`config.mk`:
```
export PLATFORM = ihp-sg13g2
export DESIGN_NAME = ccg_bist_harness
export DESIGN_NICKNAME = d
export VERILOG_FILES = /design/src/rtl/ccg_bist_pkg.sv /design/src/rtl/ccg_misr.sv /design/src/rtl/ccg_bist_harness.sv
export SDC_FILE = /design/constraint.sdc
export NUM_CORES = 1
export LEC_CHECK = 0
export BUFFER_PORTS_ARGS = -buffer_cell sg13g2_buf_2
export CAP_MARGIN = 20
export CORE_MARGIN = 24
export CORE_UTILIZATION = 45
export DETAILED_ROUTE_END_ITERATION = 6
export PLACE_DENSITY = 0.7
export RECOVER_POWER = 100
export SLEW_MARGIN = 20
export SYNTH_ARGS = -nofsm -noshare
export SYNTH_HDL_FRONTEND = slang
export SYNTH_SLANG_ARGS = --single-unit
```
`constraint.sdc`:
```
create_clock -name clk -period 1 [get_ports clk]
set_input_delay 0.1 -clock clk [delete_from_list [all_inputs] [get_ports clk]]
set_output_delay 0.1 -clock clk [all_outputs]
set_load 0.01 [all_outputs]
```
`src/rtl/ccg_bist_pkg.sv`:
```
// ccg_bist_pkg: shared definitions for the BIST harness.
// Contents:
//   - FSM state enum (IDLE, RUN, DONE)
//   - LFSR tap constant and the default nonzero seed
//   - LFSR next-state helper function
package ccg_bist_pkg;

  typedef enum logic [1:0] {
    IDLE = 2'd0,
    RUN  = 2'd1,
    DONE = 2'd2
  } bist_state_t;

  // Taps for x^32 + x^22 + x^2 + x + 1. Bit i holds the LFSR stage whose
  // output feeds the XOR, so the set bits are 31, 21, 1 and 0.
  localparam logic [31:0] LFSR_TAPS     = 32'h8020_0003;
  localparam logic [31:0] LFSR_SEED_DEF = 32'h0000_0001;

  // One Fibonacci step: shift left, XOR of the tapped bits enters bit 0.
  function automatic logic [31:0] lfsr_next(input logic [31:0] cur);
    return {cur[30:0], ^(cur & LFSR_TAPS)};
  endfunction

endpackage

```
`src/rtl/ccg_misr.sv`:
```
// ccg_misr: multiple-input signature register.
// Ports:
//   clk, rst  - clock, synchronous active-high reset
//   clear     - load zero on the next edge (priority over enable)
//   enable    - compact data into the signature on the next edge
//   data      - N_IN_BITS response bits, zero-extended to SIG_W
//   sig       - current signature (registered)
//   sig_next  - value sig would take if enable were asserted now
module ccg_misr
  import ccg_bist_pkg::*;
#(
  parameter int                SIG_W     = 16,
  parameter int                N_IN_BITS = 2,
  parameter logic [SIG_W-1:0]  SIG_POLY  = 16'h1021
) (
  input  logic                 clk,
  input  logic                 rst,
  input  logic                 clear,
  input  logic                 enable,
  input  logic [N_IN_BITS-1:0] data,
  output logic [SIG_W-1:0]     sig,
  output logic [SIG_W-1:0]     sig_next
);

  logic [SIG_W-1:0] data_ext_s;

  // Next signature: shift, conditional polynomial feedback, fold in response.
  always_comb begin
    data_ext_s                  = {SIG_W{1'b0}};
    data_ext_s[N_IN_BITS-1:0]   = data;
    sig_next = {sig[SIG_W-2:0], 1'b0}
             ^ (sig[SIG_W-1] ? SIG_POLY : {SIG_W{1'b0}})
             ^ data_ext_s;
  end

  // Signature register.
  always_ff @(posedge clk) begin
    if (rst) begin
      sig <= {SIG_W{1'b0}};
    end else if (clear) begin
      sig <= {SIG_W{1'b0}};
    end else if (enable) begin
      sig <= sig_next;
    end else begin
      sig <= sig;
    end
  end

endmodule

```
`src/rtl/ccg_bist_harness.sv`:
```
// ccg_bist_harness: LFSR stimulus generator + MISR response compactor that
// drives a circuit under test for num_pat patterns and compares the final
// signature with a golden value.
// Optional feature: define CCG_BIST_ABORT_EN to add the abort input, which
// cancels a run in progress (signature retained, no pass/done).
// Ports:
//   clk, rst        - clock, synchronous active-high reset
//   start           - launch pulse (accepted in IDLE/DONE only)
//   abort           - (CCG_BIST_ABORT_EN only) cancel a run
//   seed            - LFSR seed (0 is replaced by 1)
//   num_pat         - number of patterns to compact
//   golden          - expected signature
//   x_out           - registered stimulus (low N_IN LFSR bits)
//   f_in            - response from the circuit under test
//   busy/done/pass  - status flags (registered)
//   signature       - current MISR value
module ccg_bist_harness
  import ccg_bist_pkg::*;
#(
  parameter int               N_IN     = 6,
  parameter int               N_OUT    = 2,
  parameter int               SIG_W    = 16,
  parameter logic [SIG_W-1:0] SIG_POLY = 16'h1021,
  parameter int               CNT_W    = 16
) (
  input  logic             clk,
  input  logic             rst,
  input  logic             start,
`ifdef CCG_BIST_ABORT_EN
  input  logic             abort,
`endif
  input  logic [31:0]      seed,
  input  logic [CNT_W-1:0] num_pat,
  input  logic [SIG_W-1:0] golden,
  output logic [N_IN-1:0]  x_out,
  input  logic [N_OUT-1:0] f_in,
  output logic             busy,
  output logic             done,
  output logic             pass,
  output logic [SIG_W-1:0] signature
);

  localparam logic [CNT_W-1:0] CNT_ONE = CNT_W'(1);

  bist_state_t      state_r, state_next_s;
  logic [31:0]      lfsr_r;
  logic [31:0]      lfsr_nxt_s;
  logic [31:0]      seed_eff_s;
  logic [CNT_W-1:0] count_r;
  logic [SIG_W-1:0] golden_r;
  logic [SIG_W-1:0] sig_next_s;
  logic             load_s, zero_s, step_s, last_s, abort_s;
  logic             abort_in_s;

`ifdef CCG_BIST_ABORT_EN
  assign abort_in_s = abort;
`else
  assign abort_in_s = 1'b0;
`endif

  assign seed_eff_s = (seed == 32'h0) ? LFSR_SEED_DEF : seed;
  assign lfsr_nxt_s = lfsr_next(lfsr_r);

  // Next-state and control decode.
  always_comb begin
    state_next_s = state_r;
    load_s       = 1'b0;
    zero_s       = 1'b0;
    step_s       = 1'b0;
    last_s       = 1'b0;
    abort_s      = 1'b0;
    case (state_r)
      IDLE, DONE: begin
        if (start) begin
          if (num_pat != {CNT_W{1'b0}}) begin
            load_s       = 1'b1;
            state_next_s = RUN;
          end else begin
            zero_s       = 1'b1;
            state_next_s = DONE;
          end
        end else begin
          state_next_s = state_r;
        end
      end
      RUN: begin
        if (abort_in_s) begin
          abort_s      = 1'b1;
          state_next_s = IDLE;
        end else begin
          step_s = 1'b1;
          if (count_r == CNT_ONE) begin
            last_s       = 1'b1;
            state_next_s = DONE;
          end else begin
            state_next_s = RUN;
          end
        end
      end
      default: state_next_s = IDLE;
    endcase
  end

  // State, LFSR, counter and status registers.
  always_ff @(posedge clk) begin
    if (rst) begin
      state_r  <= IDLE;
      lfsr_r   <= LFSR_SEED_DEF;
      count_r  <= {CNT_W{1'b0}};
      golden_r <= {SIG_W{1'b0}};
      x_out    <= {N_IN{1'b0}};
      busy     <= 1'b0;
      done     <= 1'b0;
      pass     <= 1'b0;
    end else begin
      state_r <= state_next_s;
      if (load_s) begin
        lfsr_r   <= seed_eff_s;
        x_out    <= seed_eff_s[N_IN-1:0];
        count_r  <= num_pat;
        golden_r <= golden;
        busy     <= 1'b1;
        done     <= 1'b0;
        pass     <= 1'b0;
      end else if (zero_s) begin
        count_r  <= {CNT_W{1'b0}};
        golden_r <= golden;
        busy     <= 1'b0;
        done     <= 1'b1;
        pass     <= (golden == {SIG_W{1'b0}});
      end else if (abort_s) begin
        busy <= 1'b0;
        done <= 1'b0;
        pass <= 1'b0;
      end else if (step_s) begin
        lfsr_r  <= lfsr_nxt_s;
        x_out   <= lfsr_nxt_s[N_IN-1:0];
        count_r <= count_r - CNT_ONE;
        if (last_s) begin
          // The signature lands on this same edge, so compare its next value.
          busy <= 1'b0;
          done <= 1'b1;
          pass <= (sig_next_s == golden_r);
        end
      end
    end
  end

  ccg_misr #(
    .SIG_W     (SIG_W),
    .N_IN_BITS (N_OUT),
    .SIG_POLY  (SIG_POLY)
  ) u_misr (
    .clk      (clk),
    .rst      (rst),
    .clear    (load_s | zero_s),
    .enable   (step_s),
    .data     (f_in),
    .sig      (signature),
    .sig_next (sig_next_s)
  );

endmodule

```
==> results of run 1 <==
## final cells by class
cell class	instances	area (sq um)
sequential	86	4220
clock buffer	17	749
inverter	5	32.7
tie	86	624
clock inverter	10	54.4
multi-input combinational	414	4190
fill	865	5700
timing repair buffer	290	3300
## registers in the layout, summed over array words and instances, names as in the netlist
name	cells
lfsr_r	28
count_r	16
golden_r	16
u_misr.sig	16
x_out	5
state_r	2
busy	1
done	1
pass	1
## layout by cell type (no fill, tap or decap), types with 16 or more instances in the layout
master,count
a21oi_2,18
o21ai_1,19
buf_4,16
nand2_2,36
a22oi_1,31
xnor2_1,24
dfrbpq_1,83
dlygate4sd3_1,28
nor2_1,43
buf_1,102
tiehi,86
buf_16,24
buf_8,20
buf_2,117
nand2_1,89
a21oi_1,61
## through the flow
step / worst slack, ns / cell area [sq um] / setup TNS [ns] / hold slack (ns) / utilization
2_1_floorplan: -0.0166 / 9300 / -0.0306 / 0.203 / -
3_3_place_gp: -0.151 / 10800 / -6.58 / 0.281 / 0.571
3_5_place_dp: -0.183 / 10800 / -9.00 / 0.284 / 0.571
4_1_cts: -0.120 / 12300 / -1.19 / 0.00101 / 0.652
5_1_grt: -0.221 / 13200 / -5.66 / 0.00206 / 0.698
6_report: -0.175 / 13200 / -2.06 / 0.0111 / 0.698
## worst min-delay path: stages
cell	delay [ns]
buf_2	0.07
a21oi_1	0.07
nor2_1	0.03
## routing by layer
layer	GRT usage	part of all wire	vias up
Metal1	-	-	2589
Metal2	0.221	0.57	2317
Metal3	0.113	0.38	180
Metal4	0.00117	0.046	3
Metal5	0	0.00099	-
## repair_timing
item | 4_1_cts | 5_1_grt
hold endpoints to repair | 29 | 2
resized for setup | 40 | 114
hold buffers | 26 | 2
setup buffers | 13 | 18
pin swaps | 27 | 50
endpoints found under the setup margin | 68 | 81
cloned | 0 | 0
## kinds of logic after synthesis
group | count (synthesis)
xor+xnor | 33
buf+inv | 66
flops | 86
mux | 1
compound gates | 131
simple gates | 249
other cells | 1
## power by group
part / internal [mW] / switching [mW]
sequential: 4.92 / 0.0945
clock: 2.42 / 1.12
combinational: 0.740 / 0.714
## worst max-delay path by stage
stage / startpoint / end / slack [ns] / cells past startpoint
after CTS: count_r[6] / count_r[14] / -0.12 / 6
after global routing: count_r[3] / count_r[14] / -0.22 / 6
after floorplan: count_r[8] / pass / -0.02 / 6
final: count_r[2] / count_r[14] / -0.17 / 6
after global placement: num_pat[14] / lfsr_r[10] / -0.15 / 9
after detailed placement: num_pat[14] / x_out[2] / -0.18 / 9
==> metrics.txt, run 1 <==
DR vias/cell 5.60; total core area 18900 sq um; Die Area 34900 sq um; synthesized flop and latch total 86; failing checks max-fanout violations, negative setup slack; wirelength, routed 22200 microns; CP endpoint kind flip-flop; headroom to the max-slew limit 0.895; status finished, violations left; Critical Setup Path Class reg -> reg; Area contributors post-synth dfrbpq_1 (49%), nand2_1 (10%), a21oi_1 (8.2%); Finished Layout Cells 908; top cell type's share of synthesized area 0.486; chip width 187 microns; worst hold path endpoint lfsr_r[10]; Hold Violations, Final 0; worst-margin pin slew 0.263 ns; vias in the first global route 4851; Syn Area/Cell 15.3 sq um; Iter 0 DRT Violations 288; first-pass GRT wire length 32100 microns; Critical Path RT 1.17 ns; Layout area overhead 51.9%; WL/cell 24.5 microns; drc violations 0; Commonest cells post-synth nand2_1 (124), dfrbpq_1 (86), a21oi_1 (78), nor2_1 (52), buf_1 (40); I/O Buffers 93; Clock H-tree levels 4; skew final 0.0107 ns; placed cells 823; hold depth 3; mapped cell area 8670 sq um; largest family of logic cells by synthesized area simple AND/OR/NAND/NOR gates; crit start category flip-flop; cell taking the most area after synthesis dfrbpq_1; Hold Path Class in -> reg; Num CTS Buffers 17; final setup vio count 30; Synth Instances 567; xor/xnor share of the synthesized area 0.0552; fmax 851 MHz; DR WL Metal3 8470 microns; # IOs 94; CTS tree done; Metal2 wire length 12700 microns; DPL Wire Length 16000 microns; CP Buf/Inv Count 1; drt pass-1 iters 4; pwr dens 760 nW/um^2; WP data arrival 1.35 ns; Antenna diodes 0; final period utilization 1.17; Worst path slowest cell nor4_2; leakage power 466 nW; Skew-Pair Late Insertion Delay 0.30 ns; initial antenna violation count 0; via count 5089; # Max-Cap Violations 0; Worst Hold Launch seed[10]; critical path, cell by cell nor4_2, nand4_1, buf_4, nor3_2, xnor2_1, a21oi_1; tap cells 0; simple logic cell fraction of the synthesized area 0.240; total track usage 0.0806; Cell Rows 36; r2r startpoint count_r[2]; Final WS setup -0.175 ns; Root Buffer buf_8; fin. max-slew vios 0; Post-DRT Antenna Nets 0; share of layout cells above drive strength 1 0.296; Worst Path Max Fanout 8; maximum VDD drop 10.3 mV; pin count of the biggest net entering global routing 17; R2R cell count 6; top_reg_cell synth dfrbpq_1; GP Congestion 0.529; Metal4 WL 1020 microns; clock slew at reported path FFs 0.03 ns; post-synthesis compound-gate area fraction 0.145; starting density of the core 0.460; mux cell area share after synthesis 0.00209; Final min period 1.17 ns; R2R setup slack -0.17 ns; Max Root-Sink Buffers 2; Crit path max-delay family simple AND/OR/NAND/NOR gates; worst reg2reg endpoint count_r[14]; Critical Path Max Stage Delay 0.23 ns; max-fanout violation count 1; Die Height 187 microns; clk sinks 86; remaining global-route overflow 0; most common cell in the netlist nand2_1; nets 969; Pwr Total 10.0 mW; synth unique cells 34; unrepaired setup endpoints after global routing yes; Synth Warn # 1; Seq/Total Area, Yosys 0.486
Note: power is estimated with default switching activity, not from simulation.
==> run 2, diff against run 1 <==
--- a/config.mk
+++ b/config.mk
@@ -8,9 +8,9 @@
 export BUFFER_PORTS_ARGS = -buffer_cell sg13g2_buf_2
 export CAP_MARGIN = 20
 export CORE_MARGIN = 24
-export CORE_UTILIZATION = 45
+export CORE_UTILIZATION = 51
 export DETAILED_ROUTE_END_ITERATION = 6
-export PLACE_DENSITY = 0.7
+export PLACE_DENSITY = 0.78
 export RECOVER_POWER = 100
 export SLEW_MARGIN = 20
 export SYNTH_ARGS = -nofsm -noshare
==> metrics.txt, run 2 (synthesis results as in run 1) <==
pin count of the biggest net entering global routing 17 (unchanged); vias in the first global route 5164 (was 4851); Pwr Total 8.85 mW (was 10.0 mW); I/O Buffers 93 (unchanged); # IOs 94 (unchanged); worst-margin pin slew 0.228 ns (was 0.263 ns); Die Height 178 microns (was 187 microns); headroom to the max-slew limit 0.909 (was 0.895); Clock H-tree levels 4 (unchanged); Post-DRT Antenna Nets 0 (unchanged); Critical Path Max Stage Delay 0.23 ns (about the same); WL/cell 26.8 microns (was 24.5 microns); Critical Path RT 1.22 ns (was 1.17 ns); pwr dens 665 nW/um^2 (was 760 nW/um^2); Root Buffer buf_4 (was buf_8); Worst Path Max Fanout 3 (was 8); # Max-Cap Violations 0 (unchanged); clock slew at reported path FFs 0.03 ns (about the same); Crit path max-delay family simple AND/OR/NAND/NOR gates (unchanged); Num CTS Buffers 17 (unchanged); unrepaired setup endpoints after global routing yes (unchanged); maximum VDD drop 19.7 mV (was 10.3 mV); clk sinks 86 (unchanged); crit start category flip-flop (unchanged); tap cells 0 (unchanged); Hold Path Class in -> reg (unchanged); max-fanout violation count 1 (unchanged); GP Congestion 0.522 (was 0.529); Antenna diodes 0 (unchanged); DPL Wire Length 15900 microns (was 16000 microns); area post-placement 10800 sq um (about the same); chip width 178 microns (was 187 microns); first-pass GRT wire length 34200 microns (was 32100 microns); remaining global-route overflow 0 (unchanged); Final WS setup -0.182 ns (was -0.175 ns); wirelength, routed 24800 microns (was 22200 microns); Critical Setup Path Class reg -> reg (unchanged); GR Util Metal3 0.133 (was 0.113); Final Cell Area 13300 sq um (was 13200 sq um); commonest non-fill, non-tap cell in the layout buf_1 (was buf_2); post-layout utilization of the core 0.821 (was 0.698); Iter 0 DRT Violations 461 (was 288); Most Crowded Layer GR Metal2 (unchanged); drc violations 0 (unchanged); skew final 0.00625 ns (was 0.0107 ns); max reg flops 28 (unchanged); total core area 16200 sq um (was 18900 sq um); starting density of the core 0.535 (was 0.460); Cell Rows 33 (was 36); Metal4 GRT Util 0.00485 (was 0.00117); Finished Layout Cells 926 (was 908); Hold Violations, Final 0 (unchanged); fin. max-slew vios 0 (unchanged); leakage power 310 nW (was 466 nW); nets 982 (was 969); final period utilization 1.18 (was 1.17); initial antenna violation count 0 (unchanged); drt pass-1 iters 5 (was 4); Final min period 1.18 ns (was 1.17 ns); CP endpoint kind flip-flop (unchanged); placed cells 821 (was 823); Worst path slowest cell or4_2 (was nor4_2); Metal2 Resource Use GR 0.253 (was 0.221); Setup TNS Final -6.96 ns (was -2.06 ns); Skew-Pair Late Insertion Delay 0.34 ns (was 0.30 ns); status finished, violations left (unchanged); via count 5465 (was 5089); fmax 846 MHz (was 851 MHz); critical path, cell by cell nor4_2, buf_2, nand2_2, buf_1, or4_2, o21ai_1, and2_1 (was nor4_2, nand4_1, buf_4, nor3_2, xnor2_1, a21oi_1); failing checks max-fanout violations, negative setup slack (unchanged); Die Area 31800 sq um (was 34900 sq um); Biggest register lfsr_r (unchanged); CTS tree done (unchanged); final setup vio count 81 (was 30); DR vias/cell 5.90 (was 5.60); share of layout cells above drive strength 1 0.288 (was 0.296); CP Buf/Inv Count 2 (was 1); Layout area overhead 53.6% (was 51.9%); total track usage 0.0942 (was 0.0806); WP data arrival 1.40 ns (was 1.35 ns); most frequent cells in the layout buf_1 (121), nand2_1 (115), buf_2 (94) (was buf_2 (117), buf_1 (102), nand2_1 (89)); Max Root-Sink Buffers 2 (unchanged)
-- run 2: cell count changes in the layout (fill, tap and decap cells not counted), sizes merged --
| cell | delta |
|---|---|
| buf | +3 |
| dlygate4sd3 | +15 |
-- run 2: layout make-up --
cell class                      count  area, sq um
Clock buffer                       22          428
Fill cell                         559         2900
Inverter                            5         27.2
Tie cell                           86          624
Sequential cell                    86         4220
Multi-Input combinational cell    414         4310
Clock inverter                     10         54.4
Timing Repair Buffer              303         3660
-- run 2: power by group --
group / switching, mW / internal (mW)
Clock: 0.963 / 1.29
Sequential: 0.0933 / 4.91
Combinational: 0.784 / 0.808
Total: 1.84 / 7.01
-- run 2: worst paths after layout --
check	cells after the start	slack (ns)	endpoint	start
setup / recovery	7	-0.18	state_r[1]	count_r[6]
hold / removal	4	0.03	golden_r[7]	golden[7]
setup reg to reg	7	-0.18	state_r[1]	count_r[6]
hold reg to reg	2	0.31	lfsr_r[30]	lfsr_r[30]
-- run 2: timing repair --
action                                  in CTS  in global routing
hold buffers                                43                  0
pin swaps                                   20                 68
setup buffers                               11                 22
resized for setup                           21                162
endpoints found under the hold margin       43                  0
endpoints found under the setup margin      67                 83
cloned                                       0                  0
-- run 2: tightest hold or removal path: stages --
cell and delay, ns:
buf_2 0.07, buf_1 0.07, nand2_1 0.04, a21oi_1 0.05
-- run 2: routing by layer --
metal	up-vias	routed length [microns]	part of all wire
Metal1	2619	-	-
Metal2	2547	13400	0.54
Metal3	293	9490	0.38
Metal4	6	1870	0.075
Metal5	-	29	0.0012
-- run 2: metrics by stage --
step                setup WS (ns)  hold slack, ns
floorplan                 -0.0166           0.203
global placement           -0.192           0.278
detailed placement         -0.218           0.290
CTS                        -0.139          0.0121
global route               -0.268          0.0153
finish                     -0.182          0.0272
==> run 3, diff against run 2 <==
--- a/config.mk
+++ b/config.mk
@@ -6,9 +6,9 @@
 export NUM_CORES = 1
 export LEC_CHECK = 0
 export BUFFER_PORTS_ARGS = -buffer_cell sg13g2_buf_2
-export CAP_MARGIN = 20
 export CORE_MARGIN = 24
 export CORE_UTILIZATION = 51
+export CTS_BUF_LIST = sg13g2_buf_16
 export DETAILED_ROUTE_END_ITERATION = 6
 export PLACE_DENSITY = 0.78
 export RECOVER_POWER = 100
==> metrics.txt, run 3 (synthesis results as in run 1) <==
# Max-Cap Violations 0 (unchanged); area post-placement 10800 sq um (unchanged); max-fanout violation count 1 (unchanged); Critical Setup Path Class reg -> reg (unchanged); Cell Rows 33 (unchanged); DR vias/cell 5.89 (was 5.90); Antenna diodes 0 (unchanged); starting density of the core 0.535 (unchanged); first-pass GRT wire length 32700 microns (was 34200 microns); P_int 8.14 mW (was 7.01 mW); Critical Path Max Stage Delay 0.29 ns (was 0.23 ns); leakage power 324 nW (was 310 nW); Root Buffer buf_16 (was buf_4); Max Root-Sink Buffers 2 (unchanged); Skew-Pair Late Insertion Delay 0.22 ns (was 0.34 ns); Post-DRT Antenna Nets 0 (unchanged); Biggest register lfsr_r (unchanged); nets 939 (was 982); fin. max-slew vios 0 (unchanged); Worst Path Max Fanout 3 (unchanged); pre-CTS WS -0.218 ns (unchanged); commonest non-fill, non-tap cell in the layout buf_1 (unchanged); clock slew at reported path FFs 0.03 ns (about the same); DPL Wire Length 15900 microns (unchanged); Die Height 178 microns (unchanged); Crit path max-delay family simple AND/OR/NAND/NOR gates (unchanged); Final WS setup -0.188 ns (was -0.182 ns); Critical Path RT 1.10 ns (was 1.22 ns); drc violations 0 (unchanged); WP data arrival 1.29 ns (was 1.40 ns); max reg flops 28 (unchanged); initial antenna violation count 0 (unchanged); Worst path slowest cell or4_2 (unchanged); fill count 585 (was 559); worst-margin pin slew 0.260 ns (was 0.228 ns); failing checks max-fanout violations, negative setup slack (unchanged); I/O Buffers 93 (unchanged); Pwr Total 10.2 mW (was 8.85 mW); sequential group share of total power 0.493 (was 0.565); Clock H-tree levels 4 (unchanged); status finished, violations left (unchanged); final period utilization 1.19 (was 1.18); multi-input combinational cell area 4340 sq um (was 4310 sq um); Reg area 4220 sq um (about the same); Num CTS Buffers 17 (unchanged); unrepaired setup endpoints after global routing yes (unchanged); fmax 842 MHz (was 846 MHz); Final min period 1.19 ns (was 1.18 ns); most frequent cells in the layout buf_1 (123), nand2_1 (99), buf_2 (92) (was buf_1 (121), nand2_1 (115), buf_2 (94)); clock network fraction of total power 0.361 (was 0.255); pin count of the biggest net entering global routing 17 (unchanged); # IOs 94 (unchanged); critical path, cell by cell nor4_2, buf_2, nand2_2, or4_2, o21ai_1, and2_1 (was nor4_2, buf_2, nand2_2, buf_1, or4_2, o21ai_1, and2_1); GP Congestion 0.522 (unchanged); clk sinks 86 (unchanged); skew final 0.0170 ns (was 0.00625 ns); CP endpoint kind flip-flop (unchanged); Layout area overhead 50.2% (was 53.6%); remaining global-route overflow 0 (unchanged); CP Buf/Inv Count 1 (was 2); Hold Path Class in -> reg (unchanged); Iter 0 DRT Violations 445 (was 461); Die Area 31800 sq um (unchanged); Hold Violations, Final 0 (unchanged); wirelength, routed 23800 microns (was 24800 microns); CTS tree done (unchanged); crit start category flip-flop (unchanged); post-layout utilization of the core 0.803 (was 0.821); vias in the first global route 4946 (was 5164); headroom to the max-slew limit 0.896 (was 0.909); maximum VDD drop 13.4 mV (was 19.7 mV); Combinational Power Share 0.146 (was 0.180); share of layout cells above drive strength 1 0.310 (was 0.288); Sw Ratio 0.200 (was 0.208); tap cells 0 (unchanged); WL/cell 27.0 microns (was 26.8 microns); Final Cell Area 13000 sq um (was 13300 sq um); drt pass-1 iters 4 (was 5); chip width 178 microns (unchanged); total track usage 0.0904 (was 0.0942); worst hold slack 0.0673 ns (was 0.0272 ns); total core area 16200 sq um (unchanged); via count 5205 (was 5465); final setup vio count 80 (was 81); pwr dens 781 nW/um^2 (was 665 nW/um^2); NetSw 2.04 mW (was 1.84 mW)
==> run 3: changes by cell type in the layout (fill, tap and decap cells not counted), moves of 4 or more <==
cell           delta
nand2_2          +16
inv_1             +4
dlygate4sd3_1    -43
buf_8            -25
a21oi_2           -5
nand2_1          -16
a21oi_1           +5
buf_16           +21
==> run 3: cell type report <==
type / instances / area share
repair buffers: 260 / 0.227
inverters: 5 / 0.00223
flip-flops and latches: 86 / 0.324
clock buffers: 17 / 0.0592
tie cells: 86 / 0.0479
clock inverters: 15 / 0.00627
multi-input cells: 414 / 0.333
==> run 3: what timing repair did <==
action,CTS,global route
hold buffers,0,0
resized for setup,35,153
endpoints found under the setup margin,69,82
pin swaps,16,74
setup buffers,11,23
==> run 3: through the flow <==
stage | setup TNS, ns | instances
2_1_floorplan | -0.0306 | 652
3_3_place_gp | -6.71 | 820
3_5_place_dp | -7.59 | 821
4_1_cts | -1.20 | 863
5_1_grt | -12.21 | 883
6_report | -5.96 | 883
==> run 3: final timing paths <==
check	startpoint	cells after the start	slack (ns)	endpoint
worst min-delay path	golden[4]	3	0.07	golden_r[4]
worst min register to register	golden_r[7]	2	0.31	golden_r[7]
worst max register to register	count_r[2]	6	-0.19	state_r[1]
worst max-delay path	count_r[2]	6	-0.19	state_r[1]
==> run 3: power by group through the flow <==
stage	Sequential [mW]	Combinational, mW	Clock [mW]
after floorplan	5.03	0.603	0
after global routing	5.03	1.60	3.84
after CTS	5.01	1.11	3.69
final	5.02	1.48	3.68
after global placement	5.03	0.991	0
after detailed placement	5.04	1.03	0
==> run 3: per-layer routing <==
metal	wire length (microns)	share of wire	vias up	global-route usage
Metal5	19	0.00080	-	0
Metal4	1570	0.066	5	0.00157
Metal3	9100	0.38	239	0.129
Metal2	13100	0.55	2428	0.245
Metal1	-	-	2533	-
==> run 3: tightest hold or removal path, stage by stage <==
cell and delay [ns]:
buf_2 0.06, nand2_1 0.04, a21oi_1 0.05
